File: config.mk
export PLATFORM = asap7
export DESIGN_NAME = decode_scoreboard
export DESIGN_NICKNAME = d
export VERILOG_FILES = /design/src/rtl/decode_scoreboard.sv
export SDC_FILE = /design/constraint.sdc
export NUM_CORES = 1
export LEC_CHECK = 0
export ABC_AREA = 1
export BUFFER_PORTS_ARGS = -buffer_cell BUFx2_ASAP7_75t_R
export CAP_MARGIN = 15
export CORE_ASPECT_RATIO = 1.1
export CORE_MARGIN = 2.5
export CORE_UTILIZATION = 35
export CORNER = WC
export CTS_BUF_LIST = BUFx8_ASAP7_75t_R
export CTS_CLUSTER_DIAMETER = 10
export DETAILED_ROUTE_END_ITERATION = 7
export PLACE_DENSITY = 0.71
export RECOVER_POWER = 50
export SLEW_MARGIN = 0
export SYNTH_ARGS = -nofsm -noshare
export SYNTH_HDL_FRONTEND = slang
export SYNTH_SLANG_ARGS = --single-unit
File: constraint.sdc
# times in ps, capacitances in fF
create_clock -name clk -period 690 [get_ports clk]
set_input_delay 34.5 -clock clk [delete_from_list [all_inputs] [get_ports clk]]
set_output_delay 34.5 -clock clk [all_outputs]
set_load 2 [all_outputs]
File: src/rtl/decode_scoreboard.sv
// -----------------------------------------------------------------------------
// decode_scoreboard
//
// Hazard / forwarding scoreboard for the decode stage. It keeps a shift register
// of in-flight destination registers, one entry per downstream stage
// (stage 0 = EX, 1 = MEM, 2 = WB, ...). For each source operand it selects the
// youngest matching stage as the forwarding source. A load that is still too
// young to forward causes a load-use stall. A HALT drains the pipe.
//
// fwd_sel encoding per source: 0 = register file, k = stage k-1.
//
// Optional feature macro: SCOREBOARD_PERF_EN
//   defined     -> saturating hazard_cnt / stall_cnt performance counters
//   not defined -> counter flops removed, hazard_cnt / stall_cnt tied to 0
// -----------------------------------------------------------------------------
module decode_scoreboard #(
  parameter int REGW       = 5,
  parameter int FWD_STAGES = 3,
  parameter int LOAD_LAT   = 2,
  parameter int NUM_SRC    = 2,
  parameter int CNTW       = 32
) (
  input  logic                                        clk,
  input  logic                                        reset,
  input  logic                                        dec_valid,
  input  logic [NUM_SRC*REGW-1:0]                     dec_src,
  input  logic [NUM_SRC-1:0]                          dec_src_used,
  input  logic [REGW-1:0]                             dec_rd,
  input  logic                                        dec_wr,
  input  logic                                        dec_is_load,
  input  logic                                        dec_halt,
  input  logic                                        flush,
  output logic [NUM_SRC*$clog2(FWD_STAGES+1)-1:0]     fwd_sel,
  output logic                                        stall,
  output logic                                        issue,
  output logic                                        halt_done,
  output logic [CNTW-1:0]                             hazard_cnt,
  output logic [CNTW-1:0]                             stall_cnt
);

  localparam int SELW = $clog2(FWD_STAGES+1);

  // RUN: normal issue. DRAIN: HALT has issued, wait for the pipe to empty.
  // HALTED: pipe empty, only reset leaves this state.
  typedef enum logic [1:0] {
    ST_RUN    = 2'd0,
    ST_DRAIN  = 2'd1,
    ST_HALTED = 2'd2
  } state_t;

  state_t state;
  state_t state_nxt;

  // In-flight stage entries: valid/is_load are control, rd is payload.
  logic [FWD_STAGES-1:0] stg_valid;
  logic [FWD_STAGES-1:0] stg_load;
  logic [REGW-1:0]       stg_rd [FWD_STAGES];

  // Per-source load-use indication (winning match is a load that is too young).
  logic [NUM_SRC-1:0]    load_use;
  logic                  any_load_use;

  // An entry only becomes valid when it really writes a non-zero register.
  logic                  new_valid;
  assign new_valid = issue & dec_wr & (dec_rd != '0);

  // ---------------------------------------------------------------------------
  // Forwarding select: scan oldest to youngest so the youngest match wins.
  // ---------------------------------------------------------------------------
  // NOTE: every output of this block gets a default before the loops, so no
  // path leaves a variable unassigned and no latch is inferred.
  always_comb begin
    fwd_sel  = '0;
    load_use = '0;
    for (int i = 0; i < NUM_SRC; i++) begin
      for (int s = FWD_STAGES - 1; s >= 0; s--) begin
        if (dec_src_used[i] &&
            (dec_src[i*REGW +: REGW] != '0) &&
            stg_valid[s] &&
            (stg_rd[s] == dec_src[i*REGW +: REGW])) begin
          fwd_sel[i*SELW +: SELW] = SELW'(s + 1);
          load_use[i]             = stg_load[s] && (s < LOAD_LAT);
        end
      end
    end
  end

  assign any_load_use = |load_use;

  // ---------------------------------------------------------------------------
  // FSM next state plus stall / issue decode. flush outranks stall; in DRAIN
  // and HALTED nothing issues and nothing stalls.
  // ---------------------------------------------------------------------------
  always_comb begin
    state_nxt = state;
    stall     = 1'b0;
    issue     = 1'b0;
    unique case (state)
      ST_RUN: begin
        stall = dec_valid & any_load_use & ~flush;
        issue = dec_valid & ~any_load_use & ~flush;
        if (dec_halt && issue) begin
          state_nxt = ST_DRAIN;
        end
      end
      ST_DRAIN: begin
        if (stg_valid == '0) begin
          state_nxt = ST_HALTED;
        end
      end
      ST_HALTED: begin
        state_nxt = ST_HALTED;
      end
      default: begin
        state_nxt = ST_RUN;
      end
    endcase
  end

  // FSM state register; halt_done is decoded straight from this flop.
  // NOTE: sequential state uses non-blocking assignments so every flop samples
  // the pre-edge values regardless of statement order.
  always_ff @(posedge clk) begin
    if (reset) begin
      state <= ST_RUN;
    end else begin
      state <= state_nxt;
    end
  end

  assign halt_done = (state == ST_HALTED);

  // Control part of the stage shift register: shift every cycle, bubble in
  // stage 0 unless an instruction issues.
  always_ff @(posedge clk) begin
    if (reset) begin
      stg_valid <= '0;
      stg_load  <= '0;
    end else begin
      for (int s = FWD_STAGES - 1; s >= 1; s--) begin
        stg_valid[s] <= stg_valid[s-1];
        stg_load[s]  <= stg_load[s-1];
      end
      stg_valid[0] <= new_valid;
      stg_load[0]  <= new_valid & dec_is_load;
    end
  end

  // Payload part of the stage shift register.
  // NOTE: rd is not reset; it is never looked at while its valid bit is 0,
  // so clearing it would only add reset fan-out.
  always_ff @(posedge clk) begin
    for (int s = FWD_STAGES - 1; s >= 1; s--) begin
      stg_rd[s] <= stg_rd[s-1];
    end
    stg_rd[0] <= dec_rd;
  end

`ifdef SCOREBOARD_PERF_EN
  // ---------------------------------------------------------------------------
  // Saturating performance counters.
  // ---------------------------------------------------------------------------
  logic [CNTW-1:0] hazard_q;
  logic [CNTW-1:0] stall_q;

  // Count issuing cycles that forward at least one operand, and stall cycles.
  always_ff @(posedge clk) begin
    if (reset) begin
      hazard_q <= '0;
      stall_q  <= '0;
    end else begin
      if (issue && (fwd_sel != '0) && (hazard_q != '1)) begin
        hazard_q <= hazard_q + 1'b1;
      end
      if (stall && (stall_q != '1)) begin
        stall_q <= stall_q + 1'b1;
      end
    end
  end

  assign hazard_cnt = hazard_q;
  assign stall_cnt  = stall_q;
`else
  assign hazard_cnt = '0;
  assign stall_cnt  = '0;
`endif

endmodule

Word-level counts from Yosys, hierarchy flattened:

Memories as Yosys holds them, arrays and structs flattened.
Cells that the tools add are included.

* bits in registers: 7
* memory bits (writable): 15
* input bits: 24
* logic and storage cells: 60
* memories: 1

Memories
* stg_rd: depth 3, bits a word 5, read ports 3, clocked after Yosys merged registers in 0, wr ports 3, line 57 `logic [REGW-1:0] stg_rd [FWD_STAGES];`

* equal/unequal tests: 10
* muxes and demuxes: 15
* bitwise gates (word level): 9
* reductions and logical operators: 22

Operator list (count)
* 5-bit == test: 6
* 2-bit two-way mux: 8
* 1-bit logical AND: 15
* 5-bit nonzero test: 3
* 1-bit AND: 7
* 1-bit two-way mux: 6
* 2-bit one-hot mux with 3 select lines: 1
* 2-bit inequality test (second input constant): 2
* 3-bit logical NOT: 1
* 2-bit by 1-bit == test with 1-bit output (second input constant): 1
* 2-bit == test (second input constant): 1
* 2-bit logical NOT: 1
* 1-bit NOT: 2
* 2-bit AND reduction: 1
* 2-bit OR reduction: 1

Longest topological paths before layout:

Gate-level depths: netlist of run 1.

* depth in word-level cells: 14
* depth in mapped cells: 9
* gate-level depth less buffers: 9

Least setup slack after synthesis of run 1:

OpenSTA, ideal clock, no wires.

* path type: reg-to-output
* start: memory stg_rd[0][2]
* end: output issue
* arrival: 330.1 ps
* data required time: 655.5 ps
* setup slack: 325.4 ps
* stages on the path, launching flop included: 8
* buffers on the path: 0
* cell sequence: DFFHQNx1 XOR2x1 NAND2x1 NOR3x1 AND2x2 OAI21x1 NOR2x2 AND2x2

RTL lines
* start: declaration: line 57
* end: declaration: line 35 `output logic issue,`

==> results.yml, run 1 <==
floorplan:
  io_pins: 95
  die_x_um: 12.9
  start_util_pct: 36.8
  dieArea_um2: 177
  rows: 31
  die_h_um: 13.7
  core_area_um2: 65.5
clock_network:
  clock_latency_ps: 64
  cts-resized-gates: 0
  h-tree-depth: 1
  cts_made_buffers: 3
  cts_num_sinks: 22
  cts_tree: "done"
  clockBufferDepth: 2
  path_clk_slew_ps: 23
  clockRootBuffer: "BUFx8"
placed_design:
  gp_congestion: 0.510
  port_buffers: 30
  hpwlAfterDp_um: 525
  dp_cells: 295
global_routing:
  grt_pass1_wl_um: 822
  grt_max_degree: 12
  overflow: 0
  first_global_vias: 1536
  grt.total_usage_pct: 3.80
synth:
  synth_seq_area_share_pct: 26.6
  synth-seq-cells: 22
  synthTopCellsByArea: "DFFHQNx1 27%, BUFx2 20%, XNOR2x2 8.6%"
  yosysUniqueCellTypes: 29
  yosys_warnings: 2
  ys_top_cells_by_count: "65 x BUFx2, 22 x DFFHQNx1, 20 x INVx1, 13 x NOR2x1, 13 x XNOR2x2"
  synthArstFlopShare_pct: 0
  synth_most_common_cell: "BUFx2"
  postSynthAreaPerCell_um2: 0.118
  synth_area_um2: 24.1
  syn_inst: 205
  yosys.area.top_type: "DFFHQNx1"
  ys.flop_type: "DFFHQNx1"
  synth_top_area_share_pct: 26.6
sta:
  finalHoldViolations: 0
  fmax_mhz: 2090
  slew_headroom_pct: 76.4
  setup_violations: 0
  fin_crit_ps: 477
  fin_skew_ps: 2.52
  rsz0062_at_grt: "false"
  tightest_slew_ps: 75.5
  finalMaxSlewViolations: 0
  fin_crit_sh_pct: 69.2
  tns_ps: 0
  whs_ps: 1.52
pwr:
  irDropWorstVdd_mv: 0.989
  power-per-cell-area_mw_per_mm2: 2600
  power_leakage_nw: 269
setup_path:
  cp.arrival_ps: 443
  worstPathRequired_ps: 656
  crit_fanout: 4
  reg2reg_depth: 7
  cp_cell_sequence: "XOR2x1, NAND2x1, NOR3x1, AND2x2, OAI21x1, NOR2x2, AND2x2, BUFx2"
  crit_family: "simple AND/OR/NAND/NOR gates"
  cp_slowest_cell: "DFFHQNx1"
  reg2reg_to: "stg_load[0]"
  path_buf_inv: 1
  endpoint_kind: "output pin"
  crit_type: "flip-flop to output pin"
  reg2reg_from: "stg_rd[0][3]"
  slowest_delay_ps: 98
  startpoint_type: "flip-flop"
  cp_common_cell: "AND2x2"
  reg2reg_slack_ps: 324
worst_hold_path:
  min_from: "dec_rd[0]"
  whs_path_depth: 2
  whs_endpoint: "stg_rd[0][0]"
  hp-class: "input pin to flip-flop"
routing:
  num_vias: 1438
  via_per_inst: 4.71
  routed_wl_um: 557
  wl_per_cell_um: 1.83
  drt_iter0_drc: 25
  drc_errors: 0
  dr.pass1.iters: 4
  ant_nets: 0
cells_and_area:
  layout.cells.non_filler: 305
  multi_input_area_um2: 12.0
  drive_gt1_share_pct: 35.0
  layout.nets: 269
  area_delta_synth_final_pct: 12.6
  n_fill_cell: 380
  register_area_um2: 6.42
  num_antenna_cells: 0
run:
  drv_cap: 0
status:
  outcome: "finished clean"
==> layout make-up <==
class,count,area share [%]
clock buffers,3,1.93
repair buffers,37,9.93
well taps,62,6.66
multi-input cells,96,44.1
tie cells,64,10.3
flip-flops and latches,22,23.6
inverters,21,3.44
==> metrics by stage <==
step	util [%]	setup WS, ps	area (µm²)	total power, mW
2_1_floorplan	-	325	26.9	0.0513
3_3_place_gp	39.9	287	26.1	0.0502
3_5_place_dp	39.9	281	26.1	0.0504
4_1_cts	41.4	208	27.2	0.0707
5_1_grt	41.4	196	27.2	0.0731
6_report	41.4	213	27.2	0.0706
==> sequential cells by signal, indices dropped and copies added (netlist names) <==
name,cells
state,2
stg_valid,3
stg_load,2
stg_rd,15
==> power breakdown <==
group          internal, mW  switching (mW)  leakage [nW]
logic               0.00827          0.0104           194
clock network        0.0116         0.00863          9.90
registers            0.0302         0.00132          65.1
==> routing by layer <==
layer / up-vias / routed length [µm] / track usage, %
M6: 0 / 0 / 0
M5: 2 / 77 / 3.57
M1: 573 / - / -
M4: 60 / 93 / 3.23
M2: 693 / 148 / 5.34
M3: 110 / 238 / 6.89
M7: - / 0 / 0
==> cell usage in the layout (no fill, tap or decap), types with 4 or more instances in the layout <==
cell	n
XOR2x1	4
BUFx2	37
INVx1	20
NOR2x1	13
AND2x2	8
TIELOx1	64
AND3x1	4
NOR3x1	4
NAND2x1	9
DFFHQNx1	22
OAI21x1	4
XOR2x2	12
XNOR2x2	13
NAND3x1	5
==> how the worst max path moves through the flow <==
| stage | startpoint | to | slack, ps | cells after the start |
|---|---|---|---|---|
| after floorplan | stg_rd[0][2] | issue | 325 | 7 |
| after global placement | stg_rd[0][1] | issue | 287 | 8 |
| after detailed placement | stg_rd[0][1] | issue | 281 | 8 |
| after CTS | stg_rd[0][1] | issue | 208 | 8 |
| after global routing | stg_rd[0][1] | issue | 196 | 8 |
| final | stg_rd[0][1] | issue | 213 | 8 |
==> what timing repair did <==
item,4_1_cts,5_1_grt
hold endpoints to repair,10,0
hold buffers,7,0
setup buffers,0,0
==> cell families (layout without fill, tap and decap cells) <==
kind of cell / after synthesis / after routing / share of synthesized area (%)
buffers and inverters: 86 / 61 / 23.5
other: 1 / 64 / 0.181
xor gates and xnor gates: 29 / 29 / 19.5
and+or+nand+nor: 56 / 56 / 25.1
AOI/OAI and AO/OA: 11 / 11 / 5.08
DFF: 22 / 22 / 26.6
Power figures use the tool's default switching activity.
==> run 2: changes to the inputs <==
Settings changed: PLACE_DENSITY 0.71 to 0.73.
Clock period 690 ps to 400 ps, I/O delays scaled along.
==> run 2 against run 1 <==
The run now ends with negative setup slack unresolved. Critical path type unchanged. Clock skew is essentially flat. Non-clock buffer count is 9 higher. Sequential share of layout area shrank 0.88 points.
==> results.yml, run 2 (synthesized netlist as in run 1, its figures left out) <==
placed_design:
  gp_congestion: 0.522
  hpwlAfterDp_um: 521
  port_buffers: 30
  dp_slack_ps: 3.09
  dp_cells: 295
  placed_cell_area_um2: 26.1
sta:
  slew_headroom_pct: 77.8
  fin_crit_ps: 438
  fin_crit_sh_pct: 109
  fmax_mhz: 2290
  whs_ps: 5.48
  tightest_slew_ps: 71.2
  setup_ws_ps: -37.6
  setup_violations: 6
  fin_skew_ps: 2.55
  finalHoldViolations: 0
  rsz0062_at_grt: "true"
  tns_ps: -157
  finalMaxSlewViolations: 0
cells_and_area:
  mostFrequentLayoutCells: "64 x TIELOx1, 40 x BUFx2, 22 x DFFHQNx1, 20 x INVx1"
  layout.cells.non_filler: 314
  area_delta_synth_final_pct: 17.0
  top_regs: "stg_rd: 15 flops, stg_valid: 3 flops"
  largest_reg_flops: 15
  num_antenna_cells: 0
  final_common_cell: "TIELOx1"
  design_area_um2: 28.2
  layout.nets: 278
  finish.utilization_pct: 43.0
  regMostFlops: "stg_rd"
  drive_gt1_share_pct: 37.3
routing:
  wl_per_cell_um: 1.78
  via_per_inst: 4.58
  wl_m3_um: 238
  drt_iter0_drc: 3
  wl_m2_um: 158
  ant_nets: 0
  wl_m4_um: 88
  dr.pass1.iters: 2
  routed_wl_um: 558
  num_vias: 1439
  drc_errors: 0
clock_network:
  clockBufferDepth: 2
  h-tree-depth: 1
  cts_made_buffers: 3
  path_clk_slew_ps: 23
  clock_latency_ps: 63
  cts_tree: "done"
  clockRootBuffer: "BUFx8"
  cts_num_sinks: 22
global_routing:
  grt.total_usage_pct: 3.80
  grt_max_degree: 12
  overflow: 0
  first_global_vias: 1556
  grt_pass1_wl_um: 831
pwr:
  power_uw: 123
  power_leakage_nw: 299
  power-per-cell-area_mw_per_mm2: 4340
  irDropWorstVdd_mv: 1.24
setup_path:
  endpoint_kind: "output pin"
  cp_slowest_cell: "DFFHQNx1"
  slowest_delay_ps: 98
  crit_type: "flip-flop to output pin"
  startpoint_type: "flip-flop"
  cp.arrival_ps: 418
  cp_cell_sequence: "XOR2x1, NAND2x1, NOR3x1, AND2x2, OAI21x1, NOR2x2, AND2x4, BUFx6f"
  crit_fanout: 3
  worstPathRequired_ps: 380
floorplan:
  io_pins: 95
  start_util_pct: 36.8
  dieArea_um2: 177
  core_area_um2: 65.5
  rows: 31
  die_h_um: 13.7
  die_x_um: 12.9
worst_hold_path:
  hp-class: "input pin to flip-flop"
status:
  violations: "negative setup slack"
  outcome: "finished with violations"
run:
  drv_cap: 0
## run 2: what timing repair did
action / CTS / global route
gates resized for setup: 12 / 0
pin swaps: 11 / 1
setup endpoints to repair: 6 / 9
hold buffers: 12 / 0
endpoints found under the hold margin: 10 / 0
setup buffers: 3 / 1
## run 2: routing by layer
layer | vias up | global-route usage, % | part of all wire [%]
M4 | 61 | 3.17 | 16
M3 | 98 | 6.85 | 43
M6 | 0 | 0 | 0
M2 | 689 | 5.74 | 28
M1 | 589 | - | -
M7 | - | 0 | 0
M5 | 2 | 3.23 | 13
## run 2: final timing paths
| path | slack (ps) | end | cells past startpoint | start |
|---|---|---|---|---|
| worst max-delay path | -38 | issue | 8 | stg_rd[0][2] |
| worst min-delay path | 5 | state[0] | 3 | reset |
| worst max register to register | 7 | stg_load[0] | 8 | stg_rd[0][0] |
| worst min register to register | 76 | stg_load[1] | 1 | stg_load[0] |
## run 2: where the power goes
part	switching, mW	total, mW	internal [mW]	leakage (nW)
clock network	0.0146	0.0346	0.0200	9.90
logic	0.0182	0.0336	0.0152	224
registers	0.00223	0.0544	0.0521	65.1
total	0.0350	0.123	0.0872	299
## run 2: critical path: cells and delay by family (launching register included)
kind / cells / cell delay [ps]
compound gates: 1 / 30
simple gates: 5 / 152
xor+xnor: 1 / 48
buf+inv: 1 / 25
flops: 1 / 98
## run 2: cell type report
cell class / count / area, µm²
well taps: 62 / 1.81
tie cells: 64 / 2.80
repair buffers: 46 / 3.62
fillers: 352 / 37.3
inverters: 21 / 0.948
clock buffers: 3 / 0.525
multi-input cells: 96 / 12.1
flip-flops and latches: 22 / 6.42
==> run 3: changes to the inputs <==
Settings changed: SKIP_CTS_REPAIR_TIMING from default to 1.
==> run 3 against run 2 <==
The flow still finishes with violations (negative setup slack). Register-to-register slack got worse by 19 ps. Sequential power about the same. Design area up 0.52%. Critical path type unchanged.
==> results.yml, run 3 (synthesized netlist as in run 1, its figures left out) <==
status:
  outcome: "finished with violations"
  violations: "negative setup slack"
routing:
  via_per_inst: 4.58
  wl_m4_um: 90
  wl_m2_um: 158
  num_vias: 1443
  drc_errors: 0
  wl_m3_um: 243
  drt_iter0_drc: 3
  wl_per_cell_um: 1.78
  routed_wl_um: 561
  dr.pass1.iters: 2
  ant_nets: 0
sta:
  tns_ps: -200
  setup_violations: 9
  fin_crit_ps: 442
  finalHoldViolations: 0
  finalMaxSlewViolations: 0
  slew_headroom_pct: 77.6
  fin_crit_sh_pct: 110
  rsz0062_at_grt: "true"
  tightest_slew_ps: 71.6
  fin_skew_ps: 2.50
  fmax_mhz: 2260
  setup_ws_ps: -41.7
clock_network:
  h-tree-depth: 1
  clockRootBuffer: "BUFx8"
  path_clk_slew_ps: 23
  cts_tree: "done"
  cts_num_sinks: 22
  clockBufferDepth: 2
  cts_made_buffers: 3
  clock_latency_ps: 63
global_routing:
  overflow: 0
  first_global_vias: 1472
  grt_max_degree: 12
  grt.total_usage_pct: 3.72
  grt_pass1_wl_um: 805
cells_and_area:
  top_regs: "stg_rd: 15 flops, stg_valid: 3 flops"
  layout.nets: 279
  drive_gt1_share_pct: 37.9
  num_antenna_cells: 0
  largest_reg_flops: 15
  regMostFlops: "stg_rd"
  mostFrequentLayoutCells: "64 x TIELOx1, 41 x BUFx2, 22 x DFFHQNx1, 20 x INVx1"
  final_common_cell: "TIELOx1"
  area_delta_synth_final_pct: 17.6
setup_path:
  endpoint_kind: "output pin"
  reg2reg_from: "stg_rd[0][0]"
  cp.arrival_ps: 422
  reg2reg_to: "stg_load[0]"
  crit_fanout: 3
  startpoint_type: "flip-flop"
  critical_path.endpoint: "issue"
  worstPathRequired_ps: 380
  reg2reg_slack_ps: -12
  crit_type: "flip-flop to output pin"
  reg2reg_depth: 9
  startpoint: "stg_rd[0][0]"
worst_hold_path:
  whs_path_depth: 3
  hp-class: "input pin to flip-flop"
floorplan:
  io_pins: 95
  rows: 31
  die_x_um: 12.9
  die_h_um: 13.7
  core_area_um2: 65.5
  start_util_pct: 36.8
  dieArea_um2: 177
run:
  drv_cap: 0
pwr:
  power-per-cell-area_mw_per_mm2: 4320
  power_leakage_nw: 301
  irDropWorstVdd_mv: 1.22
  power_uw: 123
placed_design:
  gp_congestion: 0.522
  port_buffers: 30
  hpwlAfterDp_um: 521
[run 3: how the worst min path moves through the flow]
stage / slack (ps) / from / endpoint
3_5_place_dp: 31 / dec_rd[1] / stg_rd[0][1]
3_3_place_gp: 31 / dec_rd[4] / stg_rd[0][4]
2_1_floorplan: 4 / dec_rd[0] / stg_rd[0][0]
6_report: 5 / reset / state[0]
4_1_cts: -40 / dec_rd[1] / stg_rd[0][1]
5_1_grt: 8 / reset / state[0]
[run 3: area by class of cell]
type                       count  area, µm²
timing repair buffer          47       3.63
inverter                      21      0.962
tap                           62       1.81
tie                           64       2.80
fill                         355       37.2
clock buffer                   3      0.525
sequential                    22       6.42
multi-input combinational     96       12.2
[run 3: worst max-delay path, cell delays in order (launching register included)]
cell and delay (ps):
DFFHQNx1 98, XOR2x1 48, NAND2x1 27, NOR3x1 33, AND2x2 42, OAI21x1 30, NOR2x2 23, AND2x4 31
BUFx6f 25
[run 3: stage by stage]
stage               instance area (µm²)  cells  util (%)  worst slack (ps)  hold WS (ps)
finish                             28.4    315      43.3             -41.7          5.34
detailed placement                 26.1    295      39.9              3.09          31.1
CTS                                26.7    298      40.7             -68.8         -39.5
global route                       28.4    315      43.3             -56.7          7.63
floorplan                          26.9    268         -              40.9          3.98
global placement                   26.1    295      39.9              11.1          31.1
[run 3: power breakdown]
| part | switching [mW] | internal [mW] | leakage [nW] |
|---|---|---|---|
| clock | 0.0146 | 0.0200 | 9.90 |
| sequential | 0.00223 | 0.0521 | 65.1 |
| combinational | 0.0182 | 0.0152 | 226 |
| total | 0.0351 | 0.0872 | 301 |
[run 3: metal layers]
| metal | up-vias | track usage, % | part of all wire (%) |
|---|---|---|---|
| M3 | 98 | 6.57 | 43 |
| M7 | - | 0 | 0 |
| M5 | 2 | 3.32 | 12 |
| M6 | 0 | 0 | 0 |
| M2 | 692 | 5.60 | 28 |
| M1 | 592 | - | - |
| M4 | 59 | 3.14 | 16 |
